==> src/rtl/timer_cmp_multi.sv <==
// Prescaled timer (free-run or auto-reload) with NUM_CH sticky compare flags; optional TIMER_CAPTURE_EN capture.
// Status/ovf update on the tick edge, irq is a pure register OR; capture lands 3 cycles after cap_in rises; no backpressure.
module timer_cmp_multi #(
   parameter int WIDTH  = 32,
   parameter int NUM_CH = 4,
   parameter int PRE_W  = 8
) (
   input  logic                    clk,
   input  logic                    rst_n,
   input  logic                    en,
   input  logic                    clr,
   input  logic [PRE_W-1:0]        prescale,
   input  logic                    reload_en,
   input  logic [WIDTH-1:0]        top,
   input  logic [NUM_CH*WIDTH-1:0] cmp_val,
   input  logic [NUM_CH-1:0]       cmp_en,
   input  logic [NUM_CH-1:0]       status_clr,
   input  logic                    cap_in,
   output logic [WIDTH-1:0]        timer,
   output logic [NUM_CH-1:0]       status,
   output logic                    ovf,
   output logic                    irq,
   output logic [WIDTH-1:0]        cap_val,
   output logic                    cap_flag
);

   logic [PRE_W-1:0]  pre_cnt;
   logic              tick;
   logic              at_wrap;
   logic [NUM_CH-1:0] match;

   // clr outranks the tick, so a clearing cycle neither advances nor matches
   assign tick    = en && !clr && (pre_cnt == prescale);
   assign at_wrap = reload_en ? (timer == top) : (timer == {WIDTH{1'b1}});

   always_ff @(posedge clk or negedge rst_n) begin
      if (!rst_n) begin
         pre_cnt <= '0;
      end else if (clr) begin
         pre_cnt <= '0;
      end else if (en) begin
         pre_cnt <= tick ? '0 : pre_cnt + 1'b1;
      end
   end

   always_ff @(posedge clk or negedge rst_n) begin
      if (!rst_n) begin
         timer <= '0;
         ovf   <= 1'b0;
      end else if (clr) begin
         timer <= '0;
         ovf   <= 1'b0;
      end else if (tick) begin
         timer <= at_wrap ? '0 : timer + 1'b1;
         if (at_wrap) begin
            ovf <= 1'b1;
         end
      end
   end

   always_comb begin
      match = '0;
      for (int i = 0; i < NUM_CH; i++) begin
         match[i] = tick && cmp_en[i] && (timer == cmp_val[i*WIDTH +: WIDTH]);
      end
   end

   // a match in the same cycle as its clear leaves the flag set
   always_ff @(posedge clk or negedge rst_n) begin
      if (!rst_n) begin
         status <= '0;
      end else begin
         status <= (status & ~status_clr) | match;
      end
   end

   assign irq = |status;

`ifdef TIMER_CAPTURE_EN
   logic cap_s0;
   logic cap_s1;
   logic cap_s2;
   logic cap_edge;

   always_ff @(posedge clk or negedge rst_n) begin
      if (!rst_n) begin
         cap_s0 <= 1'b0;
         cap_s1 <= 1'b0;
         cap_s2 <= 1'b0;
      end else begin
         cap_s0 <= cap_in;
         cap_s1 <= cap_s0;
         cap_s2 <= cap_s1;
      end
   end

   assign cap_edge = cap_s1 && !cap_s2;

   always_ff @(posedge clk or negedge rst_n) begin
      if (!rst_n) begin
         cap_val  <= '0;
         cap_flag <= 1'b0;
      end else if (cap_edge) begin
         cap_val  <= timer;
         cap_flag <= 1'b1;
      end else if (clr) begin
         cap_flag <= 1'b0;
      end
   end
`else
   logic unused_cap_in;
   assign unused_cap_in = cap_in;
   assign cap_val       = '0;
   assign cap_flag      = 1'b0;
`endif

endmodule

==> config.mk <==
export PLATFORM = asap7
export DESIGN_NAME = timer_cmp_multi
export DESIGN_NICKNAME = d
export VERILOG_FILES = /design/src/rtl/timer_cmp_multi.sv
export SDC_FILE = /design/constraint.sdc
export NUM_CORES = 1
export LEC_CHECK = 0
export BUFFER_PORTS_ARGS = -buffer_cell BUFx2_ASAP7_75t_R
export CORE_MARGIN = 1
export CORE_UTILIZATION = 55
export CORNER = TC
export CTS_CLUSTER_SIZE = 28
export DETAILED_ROUTE_END_ITERATION = 10
export PLACE_DENSITY = 0.89
export SLEW_MARGIN = 20
export SYNTH_ARGS = -nofsm -noshare
export SYNTH_HDL_FRONTEND = slang
export SYNTH_SLANG_ARGS = --single-unit
==> constraint.sdc <==
# times in ps, capacitances in fF
create_clock -name clk -period 650 [get_ports clk]
set_input_delay 97.5 -clock clk [delete_from_list [all_inputs] [get_ports clk]]
set_output_delay 97.5 -clock clk [all_outputs]
set_load 5 [all_outputs]
==> flow_summary.ini <==
[clocking]
holdBufCountCts = 0
root_buffer = BUFx4
cts.sinks = 45
cts_setup_buffers = 0
cts_tree = done
numCtsBuffers = 5
htree_num_levels = 2
cts_resized = 0
clk_latency_ps = 59
clk_pin_slew_ps = 26
cts_buffer_depth = 2

[hold_path]
worstHoldPathType = input pin to register
worstHoldPathCells = 2

[power_and_ir_drop]
cellPowerDensity_mw_per_mm2 = 1768
vdd_drop_max_v = 0.001024
p_leak_nw = 73.56
fin_total_pwr_mw = 0.1720

[detailed_routing]
via_per_inst = 7.525
detailedRoute.firstIterationViolations = 234
avgRoutedWirePerCell_um = 2.432
drt.antenna.violating_nets = 0
wl_m4_um = 372
num_vias = 7277
m3_wirelength_mm = 1.073
drc = 0
drt_wl_total_mm = 2.352
wl_m2_um = 705
drtPass1Iterations = 4
routed.top_layer = M5

[floorplan]
die_area_um2 = 197.3
core_um2 = 142.4
initial_utilization_pct = 56.05
rows = 44
ioPinCount = 253
chipHeight_um = 14.05
die_w_um = 14.05

[placed_design]
dp.cells = 959
gp_congestion = 0.5942
port_buffers = 218
dpl_cell_area_um2 = 96.24
hpwl_mm = 1.895

[worst_setup_path]
crit_fanout = 15
cp-start-kind = register
cpMaxStageDelayCell = DFFASRHQNx1
path_delay_family = simple AND/OR/NAND/NOR gates
slowest_delay_ps = 117
r2r_cells = 7
cp.arrival_ps = 538
cp_num_buf_inv = 0
crit_cells = 7
crit_path_frequent_cell = OR5x1
cp-end-kind = register
critPathKind = register to register
worstPathRequired_ps = 703
path_cells = OR5x1 > OR5x1 > OR3x1 > OA33x2 > OR2x2 > OR4x1 > OA211x2

[global_route]
grt_usage_pct = 13.88
gr-total-overflow = 0
grt_pass1_wl_mm = 3.434
grt_max_degree = 46
grt_pass1_vias = 6727

[final_layout]
fillers = 778
multi_input_area_um2 = 53.11
final_area_um2 = 97.23
layout.cells.non_filler = 967
drive_gt1_share_pct = 47.10
num_antenna_cells = 0
fin_nets = 1060
area_delta_synth_final_pct = 21.81
seq_area_um2 = 17.06

[sta]
skew_ps = 4.423
hold_violations = 0
post-route-period-util_pct = 74.74
setup_tns_ps = 0
clock.fmax_mhz = 2058
slew_violations = 0
slew_headroom_pct = 32.14
rsz0062_at_grt = false
finalSetupViolCount = 0
timing.hold.ws_ps = 45.50
tightest_slew_ps = 217.2
min_period_ps = 485.8

[logic_synthesis]
synth_area_leaders = DFFASRHQNx1 (21%), XNOR2x2 (18%), BUFx2 (6.8%)
syn_area_um2 = 79.83
synthCells = 650
yosys_warnings = 1
synth_top_area_cell = DFFASRHQNx1
post_synth_num_cell_types = 36
synth.avg_cell_area_um2 = 0.1228
seq_area_frac_synth_pct = 21.37
synth-seq-cells = 45
synth_largest_type_area_fraction_pct = 21.37

[run_status]
status = finished clean

[job]
cap_violations = 0
-- Yosys cell counts --
cell type / count
INVx1: 90
XNOR2x2: 90
BUFx2: 74
DFFASRHQNx1: 45
OR4x1: 39
OR3x1: 35
AND2x2: 30
XOR2x2: 29
AND3x1: 19
OR5x1: 19
AND4x1: 17
AO22x1: 17
AO21x1: 15
NAND2x1: 15
OAI22x1: 15
OA211x2: 14
OAI21x1: 13
NOR2x1: 11
AOI21x1: 10
AND5x1: 9
AO221x1: 9
OA21x2: 7
OR2x2: 5
OA33x2: 4
NOR3x1: 3
AO222x2: 2
AO32x1: 2
AOI22x1: 2
OA222x2: 2
OA22x2: 2
AOI211x1: 1
BUFx3: 1
BUFx6f: 1
NAND3x1: 1
TIEHIx1: 1
TIELOx1: 1
-- area by class of cell --
class	count	share of cell area [%]
multi-input cells	437	54.63
flip-flops and latches	45	17.54
repair buffers	221	16.61
inverters	90	4.049
tie cells	78	3.509
well taps	88	2.639
clock buffers	8	1.020
-- where the power goes --
part | internal (mW) | switching (mW) | leakage [nW]
clock | 0.0283 | 0.0267 | 1.28
sequential | 0.0453 | 0.00224 | 6.36
combinational | 0.0367 | 0.0326 | 65.9
total | 0.110 | 0.0615 | 73.6
-- layout by cell type, fill, tap and decap left out, types with 3 or more instances in the layout --
master,synthesis,final
NOR3x1,3,3
OR5x1,19,19
BUFx3,1,3
AND4x1,17,17
BUFx2,74,219
AO21x1,15,15
OA21x2,7,7
AO22x1,17,17
BUFx4,0,5
AO221x1,9,9
OA33x2,4,4
AND2x2,30,30
OR4x1,39,39
TIELOx1,1,33
OR2x2,5,5
AND5x1,9,9
OA211x2,14,14
XNOR2x2,90,90
AOI21x1,10,10
NAND2x1,15,15
OAI22x1,15,15
INVx1,90,90
DFFASRHQNx1,45,45
NOR2x1,11,11
OAI21x1,13,13
OR3x1,35,35
TIEHIx1,1,45
AND3x1,19,19
XOR2x2,29,29
-- final timing paths --
path                          startpoint         end  slack, ps
setup / recovery                timer[3]   timer[24]        164
hold / removal             status_clr[2]   status[2]         46
setup reg to reg                timer[3]   timer[24]        164
hold reg to reg                status[2]   status[2]         60
max in group asynchronous          rst_n   timer[24]        529
min in group asynchronous          rst_n  pre_cnt[4]         66
-- registers in the layout, indices dropped and copies added (netlist names) --
| register | count |
|---|---|
| timer | 32 |
| pre_cnt | 8 |
| status | 4 |
| ovf | 1 |
-- layer usage --
metal	up-vias	GRT usage, %
M1	2625	-
M2	3690	29.26
M3	778	27.23
M4	184	5.180
M5	0	6.399
M6	0	0
M7	-	0
-- cells by family (layout without fill, tap and decap cells) --
family / count (synthesis) / in the layout / synth area share, %
simple gates: 203 / 203 / 24.66
buf+inv: 166 / 319 / 11.98
xor+xnor: 119 / 119 / 23.91
compound gates: 115 / 115 / 17.97
flops: 45 / 45 / 21.37
other cells: 2 / 78 / 0.1096
-- stage by stage --
stage / utilization (%) / worst slack (ps)
4_1_cts: 68.27 / 171.2
6_report: 68.27 / 164.2
5_1_grt: 68.27 / 157.2
2_1_floorplan: - / 267.6
3_5_place_dp: 67.58 / 146.2
3_3_place_gp: 67.58 / 151.1
Power figures use the tool's default switching activity.
